File: src/rtl/cordic_arbiter.sv
// cordic_arbiter: round-robin front end that time-shares one cordic_top core
// among NUM_REQ requesters. One operation is in flight at a time. An operation
// that never sees core_done is aborted after TIMEOUT wait cycles, and the core
// is then recovered with a one-cycle core_rst pulse.
module cordic_arbiter #(
    parameter int NUM_REQ = 4,
    parameter int IDX_W   = 2,
    parameter int TIMEOUT = 255
) (
    input  logic                   clk,
    input  logic                   rst,
    input  logic [NUM_REQ-1:0]     req_valid,
    input  logic [32*NUM_REQ-1:0]  req_angle,
    output logic [NUM_REQ-1:0]     req_ready,
    output logic [NUM_REQ-1:0]     resp_valid,
    output logic [31:0]            resp_sin,
    output logic [31:0]            resp_cos,
    output logic                   resp_timeout,
    output logic [IDX_W-1:0]       resp_idx,
    output logic                   busy,
    output logic                   core_rst,
    output logic                   core_valid,
    output logic [31:0]            core_angle,
    input  logic [31:0]            core_sin,
    input  logic [31:0]            core_cos,
    input  logic                   core_done
);

    localparam int CNT_W = $clog2(TIMEOUT + 1);

    typedef enum logic [1:0] {
        IDLE  = 2'd0,
        ISSUE = 2'd1,
        WAIT  = 2'd2,
        RESP  = 2'd3
    } state_t;

    state_t           state;
    logic [IDX_W-1:0] grant;
    logic [IDX_W-1:0] last_grant;
    logic [CNT_W-1:0] wait_cnt;
    logic             timeout_flag;

    logic             pick_valid;
    logic [IDX_W-1:0] pick_idx;
    logic [IDX_W-1:0] cand;
    logic [31:0]      angle_arr [NUM_REQ];

    // Unpack the flat angle bus so the winner can be selected by index.
    for (genvar g = 0; g < NUM_REQ; g++) begin : g_angle
        assign angle_arr[g] = req_angle[32*g +: 32];
    end

    // Round-robin pick: first requester above last_grant, wrapping modulo NUM_REQ.
    // NOTE: every variable gets a default before the loop, so no path leaves
    // a value unassigned and no latch is inferred.
    always_comb begin
        pick_valid = 1'b0;
        pick_idx   = '0;
        cand       = '0;
        // Walk from the farthest candidate to the nearest so the nearest wins.
        for (int k = NUM_REQ; k >= 1; k--) begin
            cand = IDX_W'((int'(last_grant) + k) % NUM_REQ);
            if (req_valid[cand]) begin
                pick_valid = 1'b1;
                pick_idx   = cand;
            end
        end
    end

    // Core reset follows the system reset and also pulses on an aborted operation.
    assign core_rst = rst | ((state == RESP) & timeout_flag);

    // Control FSM with all outputs registered.
    // NOTE: sequential state uses non-blocking assignments only, so every
    // register sees the pre-edge values of the others.
    always_ff @(posedge clk) begin
        if (rst) begin
            state        <= IDLE;
            grant        <= '0;
            last_grant   <= IDX_W'(NUM_REQ - 1);
            wait_cnt     <= '0;
            timeout_flag <= 1'b0;
            req_ready    <= '0;
            resp_valid   <= '0;
            resp_sin     <= '0;
            resp_cos     <= '0;
            resp_timeout <= 1'b0;
            resp_idx     <= '0;
            busy         <= 1'b0;
            core_valid   <= 1'b0;
            core_angle   <= '0;
        end else begin
            // Pulse outputs drop by default and are raised only in their one cycle.
            req_ready    <= '0;
            resp_valid   <= '0;
            resp_timeout <= 1'b0;
            core_valid   <= 1'b0;

            case (state)
                IDLE: begin
                    if (pick_valid) begin
                        grant      <= pick_idx;
                        core_angle <= angle_arr[pick_idx];
                        req_ready  <= NUM_REQ'(1) << pick_idx;
                        core_valid <= 1'b1;
                        busy       <= 1'b1;
                        state      <= ISSUE;
                    end
                end

                ISSUE: begin
                    wait_cnt <= '0;
                    state    <= WAIT;
                end

                WAIT: begin
                    wait_cnt <= wait_cnt + CNT_W'(1);
                    // A done on the final wait cycle takes priority over the abort.
                    if (core_done) begin
                        resp_sin     <= core_sin;
                        resp_cos     <= core_cos;
                        timeout_flag <= 1'b0;
                        resp_valid   <= NUM_REQ'(1) << grant;
                        resp_idx     <= grant;
                        state        <= RESP;
                    end else if (wait_cnt == CNT_W'(TIMEOUT - 1)) begin
                        resp_sin     <= '0;
                        resp_cos     <= '0;
                        timeout_flag <= 1'b1;
                        resp_valid   <= NUM_REQ'(1) << grant;
                        resp_timeout <= 1'b1;
                        resp_idx     <= grant;
                        state        <= RESP;
                    end
                end

                RESP: begin
                    last_grant <= grant;
                    busy       <= 1'b0;
                    state      <= IDLE;
                end

                default: begin
                    busy  <= 1'b0;
                    state <= IDLE;
                end
            endcase
        end
    end

endmodule

File: config.mk
export PLATFORM = asap7
export DESIGN_NAME = cordic_arbiter
export DESIGN_NICKNAME = d
export VERILOG_FILES = /design/src/rtl/cordic_arbiter.sv
export SDC_FILE = /design/constraint.sdc
export NUM_CORES = 1
export LEC_CHECK = 0
export BUFFER_PORTS_ARGS = -buffer_cell BUFx2_ASAP7_75t_R
export CELL_PAD_IN_SITES_DETAIL_PLACEMENT = 0
export CELL_PAD_IN_SITES_GLOBAL_PLACEMENT = 2
export CORE_MARGIN = 0.75
export CORE_UTILIZATION = 32
export CORNER = TC
export CTS_BUF_LIST = BUFx8_ASAP7_75t_R
export DETAILED_ROUTE_END_ITERATION = 10
export PLACE_DENSITY = 0.94
export RECOVER_POWER = 100
export SYNTH_ARGS = -nofsm -noshare
export SYNTH_HDL_FRONTEND = slang
export SYNTH_SLANG_ARGS = --single-unit
export TNS_END_PERCENT = 1
File: constraint.sdc
# times in ps, capacitances in fF
create_clock -name clk -period 740 [get_ports clk]
set_input_delay 37 -clock clk [delete_from_list [all_inputs] [get_ports clk]]
set_output_delay 37 -clock clk [all_outputs]
set_load 5 [all_outputs]
* Yosys cells after proc, flatten, opt, wreduce, memory -nomap -nowiden
Cells that the tools add are included.
Operators by class: add/sub/neg operators 5, $lt $le $gt $ge 5, equality and inequality tests 6, shift operators 2, muxes and demuxes 37, bitwise gates (word level) 6, reductions and logical operators 12
Operators with widths (number):
- $mux W32 | 5
- $bmux W32 S2 | 1
- $mux W2 | 9
- $pmux W8 S2 | 1
- $mux W1 | 13
- $lt A2 B3 Y1 const B | 4
- $add A8 B1 Y8 const B | 1
- $bmux W1 S2 | 4
- $eq A8 B8 Y1 const B | 1
- $mux W4 | 2
- $pmux W2 S4 | 1
- $reduce_and A2 Y1 | 4
- $shl A1 B2 Y4 const A | 2
- $reduce_bool A2 Y1 | 3
- $reduce_or A3 Y1 | 2
- $add A2 B1 Y2 const B | 2
- $add A2 B2 Y2 const B | 2
- $eq A2 B2 Y1 const B | 2
- $reduce_or A2 Y1 | 2
- $ge A3 B3 Y1 const B | 1
- $ne A3 B3 Y1 const B | 1
- $not A1 Y1 | 3
- $not A2 Y3 | 1
- $eq A2 B1 Y1 const B | 1
- 5 further kinds | 5
Word-level totals: register bits after elaboration 124, input bits 199, output and inout bits 110, logic and storage cells 87

* Logic depth before layout (Yosys ltp)
Gate-level depths: netlist (run 1).
depth after elaboration 11, depth in mapped cells 8, gate-level depth less buffers 6

* Worst setup path before layout (run 1)
No wires, ideal clock.
path kind register -> register, start point reg wait_cnt[0], end point reg resp_sin[25], library setup time 5.4 ps, arrival 281.8 ps, required time 734.6 ps, path slack 452.8 ps, stages on the path, launching flop included 9, path buffers 2, clock period less this slack 287.2 ps, cell sequence DFFHQNx1 > INVx2 > OR4x1 > OR3x1 > AO21x2 > BUFx3 > BUFx6f > AO32x1 > AND2x2
Between the ends: cells in the longest elaborated chain, start to end 3
Ends and longest elaborated chain:
- start: declaration | line 41 | logic [CNT_W-1:0] wait_cnt;
- start signal: assignment | line 118 | wait_cnt <= wait_cnt + CNT_W'(1);
- $eq A8 B8 Y1 | line 127 | end else if (wait_cnt == CNT_W'(TIMEOUT - 1)) begin
- $reduce_bool A2 Y1 (no line)
- $reduce_and A2 Y1 (no line)
- end signal: assignment | line 121 | resp_sin <= core_sin;
- end: declaration | line 16 | output logic [31:0] resp_sin,
No other way between the ends. A chain may end at the register's enable or synchronous reset.

* Worst setup path after layout (run 1)
start point reg state[1], end point reg resp_sin[28]
Between the ends: cells in the longest elaborated chain, start to end 2
Ends and longest elaborated chain:
- start: declaration | line 38 | state_t state;
- start signal: assignment | line 79 | state <= IDLE;
- start signal: assignment | line 108 | state <= ISSUE;
- start signal: assignment | line 114 | state <= WAIT;
- $eq A2 B2 Y1 | line 100 | case (state)
- $reduce_and A2 Y1 (no line)
No other way between the ends.

==> results.yml, run 1 <==
layout:
  synthToLayoutAreaGrowth_pct: 27.05
  nNetsFinal: 1226
  diodes: 0
  drive_gt1_frac: 0.4731
  final_area_um2: 117.9
  postLayoutCoreUtil: 0.4139
timing:
  max_slew.worst_pin.slew_ps: 444.1
  timing.final.crit_share: 0.7137
  slew-limit-headroom: -0.3879
  timing.setup.tns_ps: 0
  slew_violations: 131
  max_freq_mhz: 1893
  finalHoldViolCount: 0
  fin_skew_ps: 4.092
  layout_min_cycle_time_ps: 528.1
  rsz0062_at_grt: "no"
  setup_violations: 0
  setup_slack_ps: 211.9
cts:
  cts_tree: "done"
  cts_buffer_depth: 2
  cts_setup_buffers: 0
  clock_latency_ps: 63
  cts-root-buf: "BUFx8"
  cts.sinks: 124
  ctsHoldBuffers: 0
  cts_buffers: 17
  path_clk_slew_ps: 15
  htree_num_levels: 4
  ctsResizeCount: 0
routing:
  ant_nets: 0
  wl_um: 2582
  viasPerCell: 7.028
  drc: 0
  m3_wirelength_um: 1077
  vias: 8181
  wl_m4_um: 401
  drtIter0Drc: 272
  wl_per_cell_um: 2.218
  wl_m2_um: 1012
  drt-pass1-iter-count: 4
critical_path:
  reg2reg_to: "resp_sin[28]$_SDFFE_PP0P_"
  reg2reg_from: "state[1]$_SDFFE_PP0P_"
  ff2ff_setup_slack_ps: 212
  crit_path_start_kind: "flop"
  rr_worst_depth: 5
  path_class: "reg2reg"
  arrival_ps: 577
  critPathMaxFanout: 69
  cp.required_ps: 789
  crit_path_end_kind: "flop"
synth:
  async_flop_share: 0
  avgSynthCellArea_um2: 0.1205
  synth_top_cell_by_area: "DFFHQNx1"
  synth_compound_area_frac: 0.2364
  ys_warn_count: 1
  yosysSeqAreaShare: 0.3898
  synth_ff_type: "DFFHQNx1"
  yosys.cell_count.top_type: "INVx1"
  ys_seq_elements: 124
  synth-xor-area-share: 0.003458
  synth_top_area_share: 0.3898
  syn_nets: 969
  synth_simple_gate_area_frac: 0.2469
  synth_comb_area_leader: "simple AND/OR/NAND/NOR gates"
  synth_cell_type_count: 33
  synth_fa_ha_area_frac: 0
  synthTopCellsByCount: "127 x INVx1, 124 x DFFHQNx1, 99 x AND2x2, 86 x AO32x1, 72 x AND3x1"
  syn-cell-area_um2: 92.76
  postSynthCellCount: 770
  synthTopCellsByArea: "DFFHQNx1 39%, AO32x1 11%, AND2x2 9.3%"
floorplan:
  design.die.area_um2: 343.2
  pin_count: 309
  coreArea_um2: 284.7
  die_x_um: 18.53
  rows: 62
  die_h_um: 18.53
  start_util: 0.3258
flow_run:
  maxCapViolCount: 0
placed_design:
  placed_cell_area_um2: 113.3
  dp_hpwl_um: 1803
  gp_congestion: 0.5860
  place_ws_ps: 292.6
  port_buffers: 308
pwr:
  p_sw_frac: 0.3412
  powerDensity_nw_per_um2: 5433
  seq_power_share: 0.393
  power_frac_comb: 0.324
  p_int_mw: 0.4217
  switchingPower_mw: 0.2185
  leakage_nw: 110.9
  ir_drop_mv: 1.661
  clockPowerShare: 0.283
worst_hold_path:
  min_from: "rst"
  holdPathStages: 2
  hold_end: "wait_cnt[4]$_SDFFE_PP0P_"
  hold_class: "in2reg"
global_routing:
  grt_remaining_overflow: 0
  grt_pass1_wl_um: 3894
  grt_util_all_layers: 0.08835
  grt_max_degree: 86
  grt_pass1_vias: 7429
run_status:
  violations: "slew limit"
  status: "complete, but fails checks"
## cell usage in the layout (no fill, tap or decap), types with 4 or more instances in the layout
cell type and count:
BUFx2 309, INVx1 127, DFFHQNx1 124, AND2x2 100, AO32x1 86, AND3x1 72, AO21x1 37, OA211x2 27
BUFx8 19, OR4x1 18, AO221x1 17, AND4x1 15, OR3x1 13, OA21x2 12, NAND2x1 11, AND5x1 9
INVx2 5, NOR2x1 5, OAI21x1 4, AOI21x1 4, INVx4 4
## cell type report
class / count / area, um2
Clock buffer: 19 / 3.324
Clock inverter: 13 / 1.312
Fill cell: 1522 / 166.9
Inverter: 129 / 5.672
Multi-Input combinational cell: 444 / 45.07
Sequential cell: 124 / 36.16
Tap cell: 124 / 3.616
Timing Repair Buffer: 311 / 22.70
## per-stage QoR
stage          power, mW  hold WS [ps]  cells
2_1_floorplan     0.4213         54.53    770
3_3_place_gp      0.4673         70.13   1132
3_5_place_dp      0.4673         69.95   1132
4_1_cts           0.6461         6.092   1164
5_1_grt           0.6613         6.995   1164
6_report          0.6403         7.365   1164
## critical path, stage by stage (launching register included)
cell      delay [ps]
DFFHQNx1          87
INVx1             55
NAND2x1           54
AO21x1           186
AO32x1            75
AND2x2            23
## metal layers
metal,track usage,part of all wire,vias up
M7,0,0,-
M2,0.2048,0.39,4152
M3,0.1526,0.42,662
M5,0.02070,0.035,0
M1,-,-,3245
M4,0.05861,0.16,122
M6,0,0,0
## power by group through the flow
stage	combinational [mW]	sequential, mW	clock [mW]
2_1_floorplan	0.167	0.254	0
3_3_place_gp	0.209	0.258	0
3_5_place_dp	0.209	0.258	0
4_1_cts	0.209	0.252	0.185
5_1_grt	0.218	0.252	0.191
6_report	0.208	0.251	0.181
## registers in the layout (all words and copies together), names as in the netlist, 4 cells and up
name        count
wait_cnt        8
resp_valid      4
core_angle     32
resp_cos       32
req_ready       4
resp_sin       32
## how the worst max path moves through the flow
stage	end	cells after the start	start
after floorplan	resp_sin[25]$_SDFFE_PP0P_	8	wait_cnt[0]$_SDFFE_PP0P_
after global placement	core_angle[12]$_SDFFE_PP0P_	6	last_grant[0]$_SDFFE_PP1P_
after detailed placement	core_angle[1]$_SDFFE_PP0P_	6	last_grant[0]$_SDFFE_PP1P_
after CTS	core_angle[4]$_SDFFE_PP0P_	6	last_grant[0]$_SDFFE_PP1P_
after global routing	resp_sin[5]$_SDFFE_PP0P_	5	state[1]$_SDFFE_PP0P_
final	resp_sin[28]$_SDFFE_PP0P_	5	state[1]$_SDFFE_PP0P_
## cell families after synthesis
| group | count (synthesis) |
|---|---|
| simple gates | 250 |
| compound gates | 192 |
| buf+inv | 202 |
| flops | 124 |
| xor+xnor | 2 |
Power figures use the tool's default switching activity.
==> inputs of run 2 (changes only) <==
--- a/config.mk
+++ b/config.mk
@@ -9,11 +9,11 @@
 export CELL_PAD_IN_SITES_DETAIL_PLACEMENT = 0
 export CELL_PAD_IN_SITES_GLOBAL_PLACEMENT = 2
 export CORE_MARGIN = 0.75
-export CORE_UTILIZATION = 32
+export CORE_UTILIZATION = 30
 export CORNER = TC
 export CTS_BUF_LIST = BUFx8_ASAP7_75t_R
 export DETAILED_ROUTE_END_ITERATION = 10
-export PLACE_DENSITY = 0.94
+export PLACE_DENSITY = 0.89
 export RECOVER_POWER = 100
 export SYNTH_ARGS = -nofsm -noshare
 export SYNTH_HDL_FRONTEND = slang
==> constraint.sdc (replaced) <==
# times in ps, capacitances in fF
create_clock -name clk -period 510 [get_ports clk]
set_input_delay 25.5 -clock clk [delete_from_list [all_inputs] [get_ports clk]]
set_output_delay 25.5 -clock clk [all_outputs]
set_load 5 [all_outputs]
==> results.yml, run 2 (synthesis results as in run 1) <==
placed_design:
  port_buffers: 308
  dp_hpwl_um: 1858
  gp_congestion: 0.5560
  place_ws_ps: 121.2
  placed_cell_area_um2: 114.1
  dp.cells: 1143
routing:
  wl_m2_um: 1081
  drc: 0
  wl_m4_um: 451
  viasPerCell: 6.894
  wl_um: 2708
  ant_nets: 0
  m3_wirelength_um: 1076
  drt-pass1-iter-count: 4
  vias: 8466
  drtIter0Drc: 246
  wl_per_cell_um: 2.205
floorplan:
  die_x_um: 19.08
  rows: 64
  die_h_um: 19.08
  start_util: 0.3059
  design.die.area_um2: 364.2
  pin_count: 309
  coreArea_um2: 303.3
layout:
  drive_gt1_frac: 0.5036
  nNetsFinal: 1286
  fillers: 1591
  final_area_um2: 123.6
  final_cell_mix: "363 x BUFx2, 127 x INVx1, 124 x DFFHQNx1"
  regArea_um2: 36.16
  layout.cells.non_filler: 1228
  reg.largest.list: "core_angle x32, resp_cos x32, resp_sin x32"
  diodes: 0
  synthToLayoutAreaGrowth_pct: 33.20
  postLayoutCoreUtil: 0.4074
  final_common_cell: "BUFx2"
  multi_input_area_um2: 45.10
critical_path:
  reg2reg_to: "core_angle[17]$_SDFFE_PP0P_"
  crit_chain: "AND4x1 > BUFx2 > AND2x2 > OA211x2 > OR4x1"
  path_delay_family: "simple AND/OR/NAND/NOR gates"
  critPathMaxFanout: 53
  reg2reg_from: "state[0]$_SDFFE_PP0P_"
  crit_end: "core_angle[17]$_SDFFE_PP0P_"
  path_class: "reg2reg"
  crit_path_start_kind: "flop"
  critical_path_depth: 5
  crit_slowest_cell: "DFFHQNx1"
  arrival_ps: 471
  cpPeakStageDelay_ps: 104
  crit_path_end_kind: "flop"
  crit_path_start: "state[0]$_SDFFE_PP0P_"
  ff2ff_setup_slack_ps: 89
  path_buf_inv: 1
  rr_worst_depth: 5
  cp.required_ps: 560
pwr:
  ir_drop_mv: 1.930
  powerDensity_nw_per_um2: 7746
  leakage_nw: 116.0
  total_power_mw: 0.9570
cts:
  cts_tree: "done"
  cts.sinks: 124
  htree_num_levels: 4
  cts_buffer_depth: 2
  ctsResizeCount: 0
  cts-root-buf: "BUFx8"
  clock_latency_ps: 63
  cts_buffers: 17
  path_clk_slew_ps: 18
timing:
  setup_violations: 0
  max_slew.worst_pin.slew_ps: 241.6
  slew-limit-headroom: 0.2451
  fin_skew_ps: 4.332
  timing.final.crit_share: 0.8261
  rsz0062_at_grt: "no"
  layout_min_cycle_time_ps: 421.3
  finalHoldViolCount: 0
  timing.setup.tns_ps: 0
  max_freq_mhz: 2374
  slew_violations: 0
  holdWs_ps: 3.040
  setup_slack_ps: 88.70
global_routing:
  grt_pass1_vias: 7804
  grt_remaining_overflow: 0
  grt_util_all_layers: 0.08728
  grt_pass1_wl_um: 4076
  grt_max_degree: 86
worst_hold_path:
  hold_class: "in2reg"
  min_from: "core_cos[30]"
run_status:
  status: "finished, final reports clean"
flow_run:
  maxCapViolCount: 0
-- run 2: changes by cell type in the layout (fill, tap and decap cells not counted), moves of 2 or more --
| cell | before | now |
|---|---|---|
| BUFx2 | 309 | 363 |
| BUFx3 | 2 | 8 |
| CKINVDCx5p33 | 1 | 4 |
| INVx2 | 5 | 2 |
| INVx4 | 4 | 1 |
| INVx5 | 2 | 4 |
-- run 2: worst min path at each step --
stage,to,slack [ps],cells after the start
3_5_place_dp,wait_cnt[5]$_SDFFE_PP0P_,63,2
5_1_grt,core_angle[30]$_SDFFE_PP0P_,0.07,3
3_3_place_gp,wait_cnt[4]$_SDFFE_PP0P_,62,2
4_1_cts,resp_sin[29]$_SDFFE_PP0P_,0.003,3
2_1_floorplan,resp_valid[2]$_SDFF_PP0_,43,2
6_report,resp_cos[30]$_SDFFE_PP0P_,3,3
-- run 2: cell type report --
class / count / share of cell area
Timing Repair Buffer: 371 / 0.2198
Tap cell: 128 / 0.03021
Sequential cell: 124 / 0.2927
Multi-Input combinational cell: 444 / 0.3650
Inverter: 129 / 0.04591
Clock buffer: 18 / 0.02549
Clock inverter: 14 / 0.02089
-- run 2: tightest hold or removal path, delay by kind of cell --
family / cells / cell delay, ps
and+or+nand+nor: 1 / 18
AOI/OAI and AO/OA: 1 / 22
buffers and inverters: 1 / 15
-- run 2: repair_timing --
action                    4_1_cts  5_1_grt
setup buffers                   0        0
hold buffers                   43       10
hold endpoints to repair       46       10
-- run 2: power by group --
part           switching, mW  internal (mW)  total, mW
Clock                  0.144          0.138      0.281
Combinational          0.179          0.132      0.312
Sequential            0.0163          0.347      0.364
Total                  0.339          0.618      0.957
-- run 2: layer usage --
| layer | global-route usage | vias up | share of wire |
|---|---|---|---|
| M6 | 0 | 0 | 0 |
| M5 | 0.02322 | 0 | 0.037 |
| M2 | 0.2029 | 4336 | 0.40 |
| M1 | - | 3365 | - |
| M4 | 0.06093 | 123 | 0.17 |
| M7 | 0 | - | 0 |
| M3 | 0.1453 | 642 | 0.40 |
==> inputs of run 3 (changes only) <==
==> constraint.sdc (replaced) <==
# times in ps, capacitances in fF
create_clock -name clk -period 410 [get_ports clk]
set_input_delay 20.5 -clock clk [delete_from_list [all_inputs] [get_ports clk]]
set_output_delay 20.5 -clock clk [all_outputs]
set_load 5 [all_outputs]
==> results.yml, run 3 (synthesis results as in run 1) <==
timing:
  rsz0062_at_grt: "no"
  layout_min_cycle_time_ps: 371.3
  max_slew.worst_pin.slew_ps: 292.8
  fin_skew_ps: 3.476
  timing.setup.tns_ps: 0
  setup_violations: 0
  slew_violations: 0
  holdWs_ps: 3.176
  timing.final.crit_share: 0.9057
  finalHoldViolCount: 0
  slew-limit-headroom: 0.08509
  max_freq_mhz: 2693
flow_run:
  maxCapViolCount: 0
pwr:
  p_sw_frac: 0.3417
  power_frac_comb: 0.340
  powerDensity_nw_per_um2: 9400
  total_power_mw: 1.178
  p_int_mw: 0.7755
  switchingPower_mw: 0.4026
  ir_drop_mv: 2.760
  seq_power_share: 0.381
  clockPowerShare: 0.279
  leakage_nw: 118.8
routing:
  wl_per_cell_um: 2.151
  viasPerCell: 6.829
  ant_nets: 0
  wl_um: 2721
  wl_m2_um: 1059
  drt-pass1-iter-count: 4
  wl_m4_um: 464
  drtIter0Drc: 210
  vias: 8639
  drc: 0
  m3_wirelength_um: 1105
layout:
  reg.largest.list: "core_angle x32, resp_cos x32, resp_sin x32"
  diodes: 0
  nNetsFinal: 1323
  final_common_cell: "BUFx2"
  final_cell_mix: "396 x BUFx2, 128 x INVx1, 124 x DFFHQNx1"
  drive_gt1_frac: 0.5172
  synthToLayoutAreaGrowth_pct: 35.13
worst_hold_path:
  min_from: "req_angle[39]"
  holdPathStages: 3
  hold_end: "core_angle[7]$_SDFFE_PP0P_"
  hold_class: "in2reg"
critical_path:
  path_class: "reg2reg"
  critPathMaxFanout: 38
  arrival_ps: 427
  reg2reg_to: "core_angle[18]$_SDFFE_PP0P_"
  reg2reg_from: "last_grant[0]$_SDFFE_PP1P_"
  crit_path_start: "last_grant[0]$_SDFFE_PP1P_"
  ff2ff_setup_slack_ps: 39
  cp.required_ps: 465
  crit_path_start_kind: "flop"
  rr_worst_depth: 7
  crit_path_end_kind: "flop"
cts:
  cts.sinks: 124
  cts_tree: "done"
  clock_latency_ps: 61
  cts_buffer_depth: 2
  cts_buffers: 17
  ctsResizeCount: 0
  cts-root-buf: "BUFx8"
  path_clk_slew_ps: 16
  htree_num_levels: 4
floorplan:
  start_util: 0.3059
  design.die.area_um2: 364.2
  rows: 64
  pin_count: 309
  die_h_um: 19.08
  die_x_um: 19.08
  coreArea_um2: 303.3
placed_design:
  gp_congestion: 0.5687
  port_buffers: 308
  dp_hpwl_um: 1897
global_routing:
  grt_remaining_overflow: 0
  grt_util_all_layers: 0.08821
  grt_pass1_vias: 7922
  grt_max_degree: 86
  grt_pass1_wl_um: 4151
run_status:
  status: "finished, final reports clean"
-- run 3: changes by cell type in the layout (fill, tap and decap cells not counted), moves of 2 or more --
cell,change
CKINVDCx5p33,-3
INVx4,+4
BUFx6f,+3
INVx2,+2
BUFx2,+33
INVx5,-4
-- run 3: power groups by stage --
stage,clock network [mW],registers (mW),logic (mW)
5_1_grt,0.347,0.451,0.420
4_1_cts,0.336,0.450,0.405
3_3_place_gp,0,0.462,0.390
3_5_place_dp,0,0.463,0.390
2_1_floorplan,0,0.459,0.302
6_report,0.328,0.449,0.401
-- run 3: repair_timing --
action,4_1_cts,5_1_grt
setup buffers,0,0
endpoints found under the hold margin,85,1
hold buffers,82,1
setup endpoints to repair,0,0
-- run 3: metrics by stage --
stage / cell area [um2] / worst slack, ps / cells / util
final: 125.3 / 38.68 / 1265 / 0.4133
after global routing: 125.3 / 27.35 / 1265 / 0.4133
after CTS: 125.5 / 68.13 / 1264 / 0.4139
after detailed placement: 114.9 / 72.91 / 1150 / 0.3789
after global placement: 114.9 / 74.04 / 1150 / 0.3789
after floorplan: 92.76 / 122.8 / 770 / -
-- run 3: worst max-delay path, cell delays in order, from the launching register on --
cell and delay, ps:
DFFHQNx1 68, AND2x4 32, AO21x1 27, AND2x4 23, OR3x1 80, BUFx6f 54, AO32x1 42, AO221x1 30
-- run 3: final cells by class --
cell class	count	area [um2]
Tap cell	128	3.732
Clock inverter	13	1.312
Inverter	129	5.657
Clock buffer	19	3.324
Multi-Input combinational cell	444	45.07
Timing Repair Buffer	408	30.09
Sequential cell	124	36.16
Fill cell	1534	177.9
-- run 3: worst max path at each step --
| stage | end | slack, ps |
|---|---|---|
| floorplan | resp_sin[25]$_SDFFE_PP0P_ | 123 |
| detailed placement | core_angle[18]$_SDFFE_PP0P_ | 73 |
| global route | core_angle[8]$_SDFFE_PP0P_ | 27 |
| global placement | core_angle[11]$_SDFFE_PP0P_ | 74 |
| CTS | core_angle[18]$_SDFFE_PP0P_ | 68 |
| finish | core_angle[18]$_SDFFE_PP0P_ | 39 |
-- run 3: routing by layer --
metal  up-vias  part of all wire  track usage
M7           -                 0            0
M6           0                 0            0
M5           0             0.033      0.02344
M4         122              0.17      0.05534
M3         693              0.41       0.1465
M2        4385              0.39       0.2112
M1        3439                 -            -
